File: src/rtl/draw_scheduler.sv
// Framebuffer write sequencer: round-robin arbitration of draw requesters onto a
// single draw engine, plus a full-screen background clear sweep and the write mux.
module draw_scheduler #(
  parameter int unsigned NUM_REQ  = 4,
  parameter int unsigned FB_SIZE  = 307200,
  parameter logic [2:0]  BG_COLOR = 3'b000,
  parameter int unsigned TIMEOUT  = 1023
) (
  input  logic                    clock,
  input  logic                    reset,
  input  logic [NUM_REQ-1:0]      req,
  input  logic [19*NUM_REQ-1:0]   req_addr,
  input  logic [3*NUM_REQ-1:0]    req_color,
  output logic [NUM_REQ-1:0]      grant,
  input  logic                    clear_req,
  output logic                    clear_done,
  output logic                    eng_start,
  output logic [18:0]             eng_addr,
  output logic [2:0]              eng_color,
  input  logic                    eng_finished,
  input  logic [18:0]             eng_waddr,
  input  logic [2:0]              eng_wdata,
  input  logic                    eng_wenable,
  output logic [18:0]             mem_waddr,
  output logic [2:0]              mem_wdata,
  output logic                    mem_wenable,
  output logic                    busy,
  output logic                    err
);

  localparam int unsigned ADDR_W  = 19;
  localparam int unsigned COLOR_W = 3;
  localparam int unsigned TCNT_W  = 16;
  localparam int unsigned PTR_W   = (NUM_REQ > 1) ? $clog2(NUM_REQ) : 1;

  localparam logic [ADDR_W-1:0] LAST_ADDR = ADDR_W'(FB_SIZE - 1);
  localparam logic [TCNT_W-1:0] TMO_LAST  = TCNT_W'(TIMEOUT - 1);
  localparam logic [PTR_W-1:0]  RR_INIT   = PTR_W'(NUM_REQ - 1);

  typedef enum logic [2:0] {
    IDLE,
    CLEAR,
    START,
    WAIT_LO,
    WAIT_HI
  } state_t;

  state_t              state, state_nx;
  logic [PTR_W-1:0]    rr, rr_nx;
  logic                pend, pend_nx;
  logic [ADDR_W-1:0]   sweep, sweep_nx;
  logic [TCNT_W-1:0]   tcnt, tcnt_nx;

  logic [NUM_REQ-1:0]  grant_nx;
  logic                clear_done_nx;
  logic                eng_start_nx;
  logic [ADDR_W-1:0]   eng_addr_nx;
  logic [COLOR_W-1:0]  eng_color_nx;
  logic                busy_nx;
  logic                err_nx;

  int unsigned         base;
  logic [NUM_REQ-1:0]  req_rot;
  logic                found;
  logic [PTR_W-1:0]    win;
  logic [NUM_REQ-1:0]  win_onehot;
  logic [ADDR_W-1:0]   win_addr;
  logic [COLOR_W-1:0]  win_color;

  // Rotate requests so bit 0 is the requester just after the last winner, then pick the lowest.
  always_comb begin
    base    = 32'(rr) + 32'd1;
    req_rot = NUM_REQ'({req, req} >> base);
    found   = 1'b0;
    win     = rr;
    for (int unsigned k = 0; k < NUM_REQ; k++) begin
      if (!found && req_rot[k]) begin
        found = 1'b1;
        win   = PTR_W'((base + k) % NUM_REQ);
      end
    end
  end

  // Winner's operand slices and one-hot grant vector.
  always_comb begin
    win_onehot = '0;
    win_addr   = '0;
    win_color  = '0;
    for (int unsigned i = 0; i < NUM_REQ; i++) begin
      if (win == PTR_W'(i)) begin
        win_onehot[i] = 1'b1;
        win_addr      = req_addr[i*ADDR_W +: ADDR_W];
        win_color     = req_color[i*COLOR_W +: COLOR_W];
      end
    end
  end

  // Next-state and registered-output logic.
  always_comb begin
    state_nx     = state;
    rr_nx        = rr;
    pend_nx      = pend | clear_req;
    sweep_nx     = sweep;
    tcnt_nx      = tcnt;
    grant_nx     = '0;
    eng_addr_nx  = eng_addr;
    eng_color_nx = eng_color;
    err_nx       = err;

    case (state)
      IDLE: begin
        if (pend || clear_req) begin
          state_nx = CLEAR;
          pend_nx  = 1'b0;
        end else if (found) begin
          state_nx     = START;
          rr_nx        = win;
          grant_nx     = win_onehot;
          eng_addr_nx  = win_addr;
          eng_color_nx = win_color;
        end
      end
      CLEAR: begin
        if (sweep == LAST_ADDR) begin
          sweep_nx = '0;
          state_nx = IDLE;
        end else begin
          sweep_nx = sweep + 19'd1;
        end
      end
      START: begin
        state_nx = WAIT_LO;
        tcnt_nx  = '0;
      end
      WAIT_LO, WAIT_HI: begin
        tcnt_nx = tcnt + 16'd1;
        // A completion on the final allowed cycle still counts as a completion.
        if (state == WAIT_HI && eng_finished) begin
          state_nx = IDLE;
        end else if (tcnt == TMO_LAST) begin
          state_nx = IDLE;
          err_nx   = 1'b1;
        end else if (state == WAIT_LO && !eng_finished) begin
          state_nx = WAIT_HI;
        end
      end
      default: state_nx = IDLE;
    endcase

    eng_start_nx  = (state == START);
    busy_nx       = (state_nx != IDLE);
    // Registered, so look one cycle ahead to line up with the last sweep write.
    clear_done_nx = (state_nx == CLEAR) && (sweep_nx == LAST_ADDR);
  end

  always_ff @(posedge clock or posedge reset) begin
    if (reset) begin
      state      <= IDLE;
      rr         <= RR_INIT;
      pend       <= 1'b0;
      sweep      <= '0;
      tcnt       <= '0;
      grant      <= '0;
      clear_done <= 1'b0;
      eng_start  <= 1'b0;
      eng_addr   <= '0;
      eng_color  <= '0;
      busy       <= 1'b0;
      err        <= 1'b0;
    end else begin
      state      <= state_nx;
      rr         <= rr_nx;
      pend       <= pend_nx;
      sweep      <= sweep_nx;
      tcnt       <= tcnt_nx;
      grant      <= grant_nx;
      clear_done <= clear_done_nx;
      eng_start  <= eng_start_nx;
      eng_addr   <= eng_addr_nx;
      eng_color  <= eng_color_nx;
      busy       <= busy_nx;
      err        <= err_nx;
    end
  end

  // Framebuffer port: sweep owns it in CLEAR, engine only while a draw is in flight.
  always_comb begin
    mem_waddr   = eng_waddr;
    mem_wdata   = eng_wdata;
    mem_wenable = 1'b0;
    case (state)
      CLEAR: begin
        mem_waddr   = sweep;
        mem_wdata   = BG_COLOR;
        mem_wenable = 1'b1;
      end
      WAIT_LO, WAIT_HI: mem_wenable = eng_wenable;
      default: ;
    endcase
  end

endmodule
File: config.mk
export PLATFORM = asap7
export DESIGN_NAME = draw_scheduler
export DESIGN_NICKNAME = d
export VERILOG_FILES = /design/src/rtl/draw_scheduler.sv
export SDC_FILE = /design/constraint.sdc
export NUM_CORES = 1
export LEC_CHECK = 0
export ABC_AREA = 1
export ABC_CLOCK_PERIOD_IN_PS = 787
export BUFFER_PORTS_ARGS = -buffer_cell BUFx3_ASAP7_75t_R
export CORE_MARGIN = 1
export CORE_UTILIZATION = 45
export CORNER = TC
export CTS_BUF_LIST = BUFx2_ASAP7_75t_R BUFx4_ASAP7_75t_R BUFx8_ASAP7_75t_R
export DETAILED_ROUTE_END_ITERATION = 16
export PLACE_DENSITY = 0.73
export SLEW_MARGIN = 20
export SYNTH_ARGS = -nofsm -noshare
export SYNTH_HDL_FRONTEND = slang
export SYNTH_SLANG_ARGS = --single-unit
File: constraint.sdc
# times in ps, capacitances in fF
create_clock -name clock -period 787 [get_ports clock]
set_input_delay 39.35 -clock clock [delete_from_list [all_inputs] [get_ports clock]]
set_output_delay 39.35 -clock clock [all_outputs]
set_load 2 [all_outputs]
# Word level (Yosys, flattened, before mapping)
# Index checks and enable logic that the tools add are counted.
[word_totals]
ram_bits = 0
mem_count = 0
input_bits = 119
romBits = 0
latchBits = 0
regBits = 71
[op_classes]
reduce_logical = 18
addsub = 6
n_mux = 38
n_lt_le_gt_ge = 0
n_shift = 1
n_mul = 0
bitwise = 3
eq_ne = 11
div = 0
[ops]
columns = ["op", "n"]
rows = [
  ["$mux 19", 7],
  ["$eq 19x19->1 const B", 2],
  ["$mux 3", 11],
  ["$pmux 16 s2", 1],
  ["$add 19x1->19 const B", 1],
  ["$add 16x1->16 const B", 1],
  ["$eq 16x10->1 const B", 1],
  ["$mux 4", 3],
  ["$pmux 3 s4", 1],
  ["$mux 1", 10],
  ["$mux 2", 4],
  ["$shr 8x3->4", 1],
  ["$eq 3x1->1 const B", 2],
  ["$eq 3x2->1 const B", 2],
  ["$logic_and 1x1->1", 6],
  ["$reduce_and 3->1", 2],
  ["$add 2x2->2 const B", 2],
  ["$eq 2x2->1 const B", 2],
  ["$logic_not 1->1", 4],
  ["$add 2x1->3 const B", 1],
  ["$eq 3x3->1 const B", 1],
  ["$logic_not 3->1", 1],
  ["$reduce_bool 3->1", 1],
  ["$add 2x1->2 const B", 1],
  ["other kinds (8)", 9],
]

# Depth between registers and ports, before layout
# Gate-level depths: netlist (run 1).
[depth]
word_depth = 17
depth_mapped = 15

# Worst setup path after synthesis (run 1)
# OpenSTA, ideal clock, no wires.
[synth_path]
path_kind = "register to register"
startpoint = "register rr[0]"
endpoint = "register eng_addr[1]"
path_slack_ps = 426.8
setup_time_ps = 23.6
stages_incl_launch_ff = 13
arrival_time_ps = 336.6
period_less_slack_ps = 360.2
cell_sequence = "DFFASRHQNx1 > BUFx12f > INVx11 > NAND2x2 > AOI21x1 > NOR2x2 > NAND2x2 > OAI21x1 > XOR2x2 > BUFx6f > AND3x2 > NOR2x1 > AOI21x1"
[synth_via]
elab_chain_cells = 17
elab_cells_between_ends = 28
classes_between = "4 x add/sub; 3 x eq/ne; 1 x shift; 12 x mux; 8 x reduce/logical"
[synth_rtl]
columns = ["element", "line_no", "rtl"]
rows = [
  ["from (decl)", "49", "logic [PTR_W-1:0] rr, rr_nx;"],
  ["from (signal assigned)", "172", "rr <= rr_nx;"],
  ["$add 2x1->3", "72", "base = 32'(rr) + 32'd1;"],
  ["$shr 8x3->4", "73", "req_rot = NUM_REQ'({req, req} >> base);"],
  ["$mux 1", "77", "if (!found && req_rot[k]) begin"],
  ["$logic_not 1->1", "77", ""],
  ["$logic_and 1x1->1", "77", ""],
  ["$mux 1", "77", ""],
  ["$logic_not 1->1", "77", ""],
  ["$logic_and 1x1->1", "77", ""],
  ["$mux 1", "77", ""],
  ["$logic_not 1->1", "77", ""],
  ["$logic_and 1x1->1", "77", ""],
  ["$mux 2", "77", ""],
  ["$logic_not 2->1", "90", "if (win == PTR_W'(i)) begin"],
  ["$mux 19 (4 in series)", "90", ""],
  ["to (signal assigned)", "179", "eng_addr <= eng_addr_nx;"],
  ["to (decl)", "18", "output logic [18:0] eng_addr,"],
]
# Parallel ways exist; a longest one is shown, timed or not.
# A chain may end at the register's enable or synchronous reset.

# Worst setup path after layout (run 1)
[layout_path]
startpoint = "register rr[0]"
endpoint = "register eng_addr[2]"
# Same word-level chain as after synthesis.

==> impl_metrics.tcl, run 1 <==
set metrics [dict create \
    tritoncts "built" \
    wire_per_inst_um 1.738 \
    syn-instance-count 657 \
    cap_violations 0 \
    clk_pin_slew_ps 25 \
    fin_tns_setup_ps 0 \
    postCtsSetupBuffers 0 \
    first_iter_violations 118 \
    maxSlewHeadroom_pct 35.56 \
    synth.top_cell.area_share_pct 32.81 \
    clk_latency_ps 64 \
    hold_path_class "input port to asynchronous set/reset pin" \
    fmax_mhz 1945 \
    rsz0062_at_grt "no" \
    nFillCells 999 \
    outcome "finished clean" \
    m2_usage_pct 19.71 \
    stdcell_area_um2 103.6 \
    die_y_um 15.50 \
    die_w_um 15.50 \
    numPortBuffers 171 \
    ios 172 \
    arrival_ps 560 \
    avgSynthCellArea_um2 0.1249 \
    worst_setup_path_end_kind "register" \
    worst_pin_slew_ps 206.2 \
    timing.final.hold_violations 0 \
    p_leak_nw 87.61 \
    area_delta_synth_final_pct 26.23 \
    clockRootBuffer "BUFx4" \
    cts_buffer_depth 2 \
    power_density_nw_per_um2 1661 \
    yosysWarnings 1 \
    ys_seq_area_share_pct 32.81 \
    vias_per_cell 6.123 \
    placed_cell_area_um2 100.2 \
    vias 6203 \
    dr_wl_m4_um 211 \
    yosysTopAreaCell "DFFASRHQNx1" \
    core_area_um2 177.9 \
    cp-start-kind "register" \
    drc_errors 0 \
    top_usage_layer "M2" \
    finalSetupViolations 0 \
    wl_m2_um 646 \
    grt_max_degree 54 \
    fin_crit_sh_pct 65.34 \
    synthTopCellsByArea "DFFASRHQNx1 33%, NOR2x1 12%, NAND2x1 8.9%" \
    firstDrtPassIters 4 \
    holdBufCountCts 24 \
    grt_pass1_vias 6021 \
    grt_pass1_wl_um 2872 \
    track_usage_pct 9.139 \
    dieArea_um2 240.3 \
    cts_buffers 9 \
    crit_fanout 25 \
    hpwl_um 1380 \
    period_needed_ps 514.2 \
    slew_viol_final 0 \
    wirelength_um 1761 \
    worst-endpoint-required_ps 833 \
    fp-row-count 49 \
    grt_use_m4_pct 4.416 \
    yosysUniqueCellTypes 37 \
    ys_ff_latch 71 \
    cts_htree_levels 3 \
    start_util_pct 46.12 \
    synth_ff_type "DFFASRHQNx1" \
    place_congestion 0.5630 \
    asyncSetResetFlopFracSynth_pct 100.0 \
    final.setup_skew_ps 4.263 \
    grt_use_m3_pct 17.54 \
    cts_sinks 71 \
    antenna_cells 0 \
    ir_drop_v 0.0006851 \
    grt_overflow 0 \
    crit_type "register to register" \
    fin_nets 1029 \
    drive_above_1_share_pct 31.69 \
    netlist_area_um2 82.04 \
    ant_nets 0 \
    m3WireLength_um 825 \
    ctsResizeCount 0 \
]
routing by layer:
layer,up-vias,share of wire [%]
M1,2507,-
M2,3239,37
M3,368,47
M4,89,12
M5,0,4.4
M6,0,0
M7,-,0
cells in the final DEF, fill, tap and decap left out, types with 3 or more instances in the layout:
master | netlist | final
NAND2x2 | 14 | 14
DFFASRHQNx1 | 71 | 71
AO21x1 | 36 | 36
BUFx4 | 0 | 9
AOI21x1 | 61 | 61
OR3x1 | 5 | 5
TIEHIx1 | 1 | 71
BUFx3 | 4 | 173
XNOR2x2 | 3 | 3
INVx2 | 4 | 6
BUFx2 | 17 | 26
NOR2x1 | 111 | 111
INVx4 | 1 | 4
NOR3x1 | 9 | 9
NAND3x1 | 20 | 20
AND3x2 | 3 | 3
OR2x2 | 3 | 3
OAI21x1 | 15 | 15
AND2x2 | 23 | 23
AO32x1 | 13 | 13
BUFx6f | 3 | 4
XOR2x2 | 10 | 10
INVx1 | 96 | 95
AND3x1 | 32 | 32
NAND2x1 | 83 | 83
through the flow:
stage	hold slack (ps)	setup slack, ps	utilization, %	total power, W	cells
final	4.393	272.8	58.22	0.0001720	1013
after global routing	2.606	251.4	58.22	0.0001790	1013
after CTS	0.6967	272.7	58.18	0.0001734	1012
after detailed placement	57.62	270.4	56.32	0.0001026	972
after global placement	57.17	241.6	55.99	0.0001016	968
after floorplan	47.94	426.8	-	0.00008621	727
critical path, stage by stage, from the launching register on:
cell         delay [ps]
DFFASRHQNx1         119
NAND2x1              44
AOI21x1              23
NOR2x2               21
INVx2                 9
OAI21x1              17
XOR2x2               71
AOI21x1              74
BUFx6f               41
BUFx6f               23
NAND2x1              11
NAND2x1              12
NOR2x1               14
AOI21x1              12
cell usage after synthesis (all sizes together) (2+ instances only):
library cell,instances
OAI21,15
AND2,23
DFFASRHQN,71
XOR2,10
AO21,36
NAND2,97
NOR2,113
OA21,2
OR3,5
OR2,3
NOR3,9
AND3,37
XNOR2,3
NAND3,21
AO32,13
AOI21,61
BUF,30
INV,103
final timing paths:
| path | start | endpoint | slack [ps] | cells after the start |
|---|---|---|---|---|
| min in group clock | req_addr[62] | eng_addr[5] | 6 | 4 |
| worst max-delay path | rr[0] | eng_addr[2] | 273 | 13 |
| worst min register to register | err | err | 56 | 1 |
| worst min-delay path | reset | grant[2] | 4 | 3 |
| max in group asynchronous | reset | rr[1] | 624 | 4 |
| worst max register to register | rr[0] | eng_addr[2] | 273 | 13 |
cell families (layout without fill, tap and decap cells):
group                  after synthesis  after routing  share of synthesized area (%)
AO/OA/AOI/OAI                      129            129                          17.10
XOR/XNOR                            13             13                          2.541
flip-flops                          71             71                          32.81
buffers and inverters              133            321                          10.11
AND/OR/NAND/NOR                    310            310                          37.39
other                                1             71                        0.05331
flip-flops by register name, summed over array words and instances (netlist names), 2 cells and up:
name       cells
eng_addr      19
eng_color      3
grant          4
rr             2
state          3
sweep         19
tcnt          16
layout make-up:
| cell class | instances | area (um2) | area share [%] |
|---|---|---|---|
| Clock buffer | 11 | 1.166 | 1.126 |
| Timing Repair Buffer | 202 | 17.54 | 16.94 |
| Multi-Input combinational cell | 452 | 46.79 | 45.18 |
| Tap cell | 98 | 2.858 | 2.759 |
| Inverter | 103 | 4.797 | 4.632 |
| Clock inverter | 5 | 0.3937 | 0.3801 |
| Tie cell | 71 | 3.106 | 2.999 |
| Sequential cell | 71 | 26.91 | 25.99 |
power by group:
| part | leakage, nW | switching (W) | internal (W) |
|---|---|---|---|
| Sequential | 10.4 | 0 | 0.0000603 |
| Clock | 1.82 | 0.0000406 | 0.0000286 |
| Combinational | 75.4 | 0.0000223 | 0.0000200 |
(Power assumes the default switching activity.)
==> inputs of run 2 (changes only) <==
--- a/config.mk
+++ b/config.mk
@@ -6,14 +6,14 @@
 export NUM_CORES = 1
 export LEC_CHECK = 0
 export ABC_AREA = 1
-export ABC_CLOCK_PERIOD_IN_PS = 787
+export ABC_CLOCK_PERIOD_IN_PS = 430
 export BUFFER_PORTS_ARGS = -buffer_cell BUFx3_ASAP7_75t_R
 export CORE_MARGIN = 1
 export CORE_UTILIZATION = 45
 export CORNER = TC
 export CTS_BUF_LIST = BUFx2_ASAP7_75t_R BUFx4_ASAP7_75t_R BUFx8_ASAP7_75t_R
 export DETAILED_ROUTE_END_ITERATION = 16
-export PLACE_DENSITY = 0.73
+export PLACE_DENSITY = 0.75
 export SLEW_MARGIN = 20
 export SYNTH_ARGS = -nofsm -noshare
 export SYNTH_HDL_FRONTEND = slang
==> constraint.sdc (replaced) <==
# times in ps, capacitances in fF
create_clock -name clock -period 430 [get_ports clock]
set_input_delay 21.5 -clock clock [delete_from_list [all_inputs] [get_ports clock]]
set_output_delay 21.5 -clock clock [all_outputs]
set_load 2 [all_outputs]
==> impl_metrics.tcl, run 2 (synthesis gave the netlist of run 1 again) <==
set metrics [dict create \
    cts_buffers 9 \
    track_usage_pct 9.363 \
    crit_type "register to register" \
    fin_crit_sh_pct 93.90 \
    post-route-util_pct 60.78 \
    wirelength_um 1805 \
    grt_overflow 0 \
    dr_wl_m4_um 223 \
    grt_max_degree 51 \
    finalSetupViolations 0 \
    period_needed_ps 403.8 \
    cts_htree_levels 3 \
    p_leak_nw 94.19 \
    tritoncts "built" \
    layout.cells.most_common "BUFx3" \
    worst-endpoint-required_ps 479 \
    fp-row-count 49 \
    r2r_end "eng_color[2]" \
    topRoutingLayerUsed "M5" \
    crit_fanout 16 \
    fin_tns_setup_ps 0 \
    hold_path_class "input port to register" \
    final.setup_skew_ps 4.560 \
    worstSetupStartpoint "rr[0]" \
    clk_latency_ps 66 \
    ios 172 \
    final_cell_mix "184 x BUFx3, 111 x NOR2x1, 95 x INVx1" \
    timing.final.hold_violations 0 \
    ir_drop_v 0.001381 \
    vias_per_cell 6.033 \
    rsz0062_at_grt "no" \
    power_density_nw_per_um2 2969 \
    drc_errors 0 \
    vias 6461 \
    worst_pin_slew_ps 106.4 \
    outcome "finished clean" \
    die_w_um 15.50 \
    wl_m2_um 640 \
    core_area_um2 177.9 \
    arrival_ps 453 \
    hpwl_um 1388 \
    maxSlewHeadroom_pct 66.76 \
    worst_setup_path_end_kind "register" \
    slew_viol_final 0 \
    cp-start-kind "register" \
    m3WireLength_um 864 \
    reg2reg_slack_ps 26 \
    r2r_start "rr[0]" \
    firstDrtPassIters 4 \
    fin_nets 1087 \
    crit_path_end "eng_color[2]" \
    dieArea_um2 240.3 \
    clockRootBuffer "BUFx4" \
    wire_per_inst_um 1.685 \
    reg.largest.list "eng_addr x19, sweep x19, tcnt x16" \
    place_congestion 0.5738 \
    clk_pin_slew_ps 27 \
    nFillCells 988 \
    drive_above_1_share_pct 35.77 \
    area_delta_synth_final_pct 31.79 \
    ant_nets 0 \
    numPortBuffers 171 \
    cts_sinks 71 \
    worstRegToRegCells 16 \
    cts_buffer_depth 2 \
    die_y_um 15.50 \
    first_iter_violations 148 \
    grt_pass1_vias 6243 \
    fmax_mhz 2477 \
    antenna_cells 0 \
    grt_pass1_wl_um 2934 \
    cap_violations 0 \
    start_util_pct 46.12 \
]
## run 2: layout make-up
cell class | instances | area (um2) | share of cell area (%)
well taps | 98 | 2.858 | 2.643
flip-flops and latches | 71 | 26.91 | 24.89
inverters | 103 | 4.797 | 4.436
multi-input cells | 452 | 46.79 | 43.27
clock inverters | 7 | 0.8894 | 0.8225
tie cells | 71 | 3.106 | 2.872
clock buffers | 9 | 0.9185 | 0.8495
repair buffers | 260 | 21.86 | 20.21
## run 2: critical path, stage by stage (launching register included)
cell and delay [ps]:
DFFASRHQNx1 58, BUFx3 38, INVx11 17, NAND2x2 12, AOI21x1 22, NOR2x2 21, NAND2x2 17, OAI21x1 18
NOR2x1 22, INVx2 13, AOI21x1 16, BUFx3 49, NAND2x1 18, NAND2x1 18, NOR2x1 13, AOI21x1 12
BUFx2 19
## run 2: worst min path at each step
| stage | from | slack [ps] | cells after the start | to |
|---|---|---|---|---|
| after global placement | reset | 47 | 2 | eng_addr[2] |
| after global routing | req_addr[49] | 0.5 | 5 | eng_addr[11] |
| after detailed placement | reset | 46 | 2 | grant[1] |
| final | req_addr[44] | 5 | 5 | eng_addr[6] |
| after floorplan | req_addr[48] | 30 | 2 | eng_addr[10] |
| after CTS | req_addr[67] | 0.7 | 5 | eng_addr[10] |
## run 2: metrics by stage
step | total power [W] | instances | hold WS (ps) | cell area [um2] | setup slack [ps]
6_report | 0.0003210 | 1071 | 4.629 | 108.1 | 26.22
5_1_grt | 0.0003357 | 1071 | 0.5421 | 108.1 | 9.008
4_1_cts | 0.0003240 | 1067 | 0.6643 | 107.7 | 17.09
3_5_place_dp | 0.0001875 | 979 | 45.90 | 100.7 | 34.99
3_3_place_gp | 0.0001871 | 979 | 46.50 | 100.7 | 40.22
2_1_floorplan | 0.0001577 | 727 | 30.09 | 85.10 | 69.81
## run 2: repair_timing
action,4_1_cts,5_1_grt
endpoints found under the hold margin,48,1
hold buffers,72,1
setup buffers,0,3
endpoints found under the setup margin,0,4
gates resized for setup,0,0
## run 2: report_power, final
group	switching (W)	total, W	internal (W)
combinational	0.0000418	0.0000813	0.0000395
clock	0.0000824	0.000129	0.0000470
sequential	0	0.000110	0.000110
total	0.000124	0.000321	0.000197
## run 2: metal layers
layer	vias up	global-route usage, %
M1	2623	-
M2	3340	19.87
M3	403	18.24
M4	95	4.562
M5	0	3.256
M6	0	0
M7	-	0
==> inputs of run 3 (changes only) <==
--- a/config.mk
+++ b/config.mk
@@ -8,12 +8,14 @@
 export ABC_AREA = 1
 export ABC_CLOCK_PERIOD_IN_PS = 430
 export BUFFER_PORTS_ARGS = -buffer_cell BUFx3_ASAP7_75t_R
+export CELL_PAD_IN_SITES_DETAIL_PLACEMENT = 0
+export CELL_PAD_IN_SITES_GLOBAL_PLACEMENT = 1
 export CORE_MARGIN = 1
-export CORE_UTILIZATION = 45
+export CORE_UTILIZATION = 38
 export CORNER = TC
 export CTS_BUF_LIST = BUFx2_ASAP7_75t_R BUFx4_ASAP7_75t_R BUFx8_ASAP7_75t_R
 export DETAILED_ROUTE_END_ITERATION = 16
-export PLACE_DENSITY = 0.75
+export PLACE_DENSITY = 0.81
 export SLEW_MARGIN = 20
 export SYNTH_ARGS = -nofsm -noshare
 export SYNTH_HDL_FRONTEND = slang
==> constraint.sdc (replaced) <==
# times in ps, capacitances in fF
create_clock -name clock -period 430 [get_ports clock]
set_input_delay 21.5 -clock clock [delete_from_list [all_inputs] [get_ports clock]]
set_output_delay 21.5 -clock clock [all_outputs]
set_load 0.5 [all_outputs]
==> impl_metrics.tcl, run 3 (synthesis gave the netlist of run 1 again) <==
set metrics [dict create \
    min_from "req_addr[56]" \
    r2r_end "eng_addr[4]" \
    dp_cells 990 \
    period_needed_ps 406.9 \
    worst_pin_slew_ps 205.4 \
    post-route-worst-setup-slack_ps 23.09 \
    worst-endpoint-required_ps 478 \
    ios 172 \
    path_delay_family "buffers and inverters" \
    ant_nets 0 \
    fp-row-count 54 \
    dieArea_um2 278.7 \
    area_delta_synth_final_pct 31.45 \
    clk_latency_ps 65 \
    die_y_um 16.69 \
    fin_crit_sh_pct 94.63 \
    first_iter_violations 90 \
    cts_buffers 9 \
    wire_per_inst_um 1.665 \
    final_cell_mix "181 x BUFx3, 111 x NOR2x1, 95 x INVx1" \
    p_leak_nw 93.47 \
    wirelength_um 1793 \
    instances_no_fill 1077 \
    drc_errors 0 \
    die_w_um 16.69 \
    core_area_um2 213.4 \
    grt_pass1_wl_um 2914 \
    ir_drop_v 0.001040 \
    cp_slowest_stage_delay_ps 61 \
    worst_setup_path_end_kind "register" \
    crit_buf_inv 4 \
    drive_above_1_share_pct 35.50 \
    p_total_w 0.0003149 \
    hold_depth 5 \
    cp-start-kind "register" \
    cts_sinks 71 \
    layout.cells.most_common "BUFx3" \
    slew_viol_final 0 \
    place_congestion 0.5607 \
    cap_violations 0 \
    crit_fanout 20 \
    arrival_ps 455 \
    timing.final.hold_violations 0 \
    outcome "finished clean" \
    holdBufCountCts 71 \
    fmax_mhz 2458 \
    hold_path_class "input port to register" \
    numPortBuffers 171 \
    vias_per_cell 5.838 \
    r2r_start "rr[0]" \
    clk_pin_slew_ps 27 \
    firstDrtPassIters 4 \
    reg2reg_slack_ps 23 \
    hpwl_um 1423 \
    worstSetupStartpoint "rr[0]" \
    reg.largest.list "eng_addr x19, sweep x19, tcnt x16" \
    grt_max_degree 41 \
    track_usage_pct 8.005 \
    antenna_cells 0 \
    rsz0062_at_grt "no" \
    clockRootBuffer "BUFx4" \
    power_density_nw_per_um2 2920 \
    worstRegToRegCells 13 \
    cts_htree_levels 3 \
    grt_overflow 0 \
    ctsResizeCount 0 \
    cts_buffer_depth 2 \
    finalSetupViolations 0 \
    crit_type "register to register" \
    start_util_pct 38.45 \
    cpMaxStageDelayCell "XOR2x2" \
    dpl_worst_slack_ps 39.46 \
    post-route-util_pct 50.55 \
    fin_tns_setup_ps 0 \
    vias 6287 \
    maxSlewHeadroom_pct 35.80 \
    tritoncts "built" \
    final.setup_skew_ps 4.690 \
    grt_pass1_vias 6119 \
    hold_path_end "eng_addr[18]" \
    cp_cell_sequence "BUFx3, INVx11, NAND2x2, AOI21x1, NOR2x2, NAND2x2, OAI21x1, XOR2x2, BUFx6f, AND3x1, NOR2x1, AOI21x1, BUFx2" \
    postCtsSetupBuffers 0 \
    fin_nets 1083 \
]
run 3: cell types whose count changed in the layout (fill, tap and decap cells not counted), sizes merged:
cell,previous run,this run
BUF,269,265
CKINVDC,1,0
INV,109,110
run 3: worst reg2reg max path, stage by stage, from the launching register on:
cell         delay [ps]
DFFASRHQNx1          59
BUFx3                38
INVx11               17
NAND2x2              13
AOI21x1              22
NOR2x2               22
NAND2x2              17
OAI21x1              18
XOR2x2               61
BUFx6f               39
AND3x1               37
NOR2x1               15
AOI21x1              13
BUFx2                19
run 3: worst max path at each step:
stage	end	depth (start not counted)	slack, ps
after floorplan	eng_addr[1]	12	70
after global placement	busy	11	44
after detailed placement	busy	11	39
after CTS	eng_addr[4]	13	25
after global routing	eng_addr[4]	13	8
final	eng_addr[4]	13	23
run 3: power by group:
part | internal (W) | switching (W)
logic | 0.0000396 | 0.0000417
registers | 0.000110 | 0
clock network | 0.0000453 | 0.0000778
total | 0.000195 | 0.000120
run 3: area by class of cell:
cell class,count,area [um2]
multi-input cells,452,46.79
clock buffers,9,0.9185
inverters,103,4.797
well taps,108,3.149
clock inverters,7,0.5832
tie cells,71,3.106
flip-flops and latches,71,26.91
repair buffers,256,21.59
fillers,1167,105.5
run 3: metal layers:
layer  share of wire [%]  global-route usage [%]  up-vias  routed length (um)
M7                     0                       0        -                   0
M6                     0                       0        0                   0
M1                     -                       -     2615                   -
M4                    11                   3.853       88                 190
M2                    39                   17.29     3268                 692
M5                   3.9                   2.473        0                  70
M3                    47                   15.67      316                 839
run 3: metrics by stage:
step	hold slack (ps)	area, um2
3_5_place_dp	47.00	101.2
5_1_grt	0.2599	107.8
6_report	4.764	107.8
2_1_floorplan	30.05	85.10
4_1_cts	2.199	107.8
3_3_place_gp	46.87	101.2
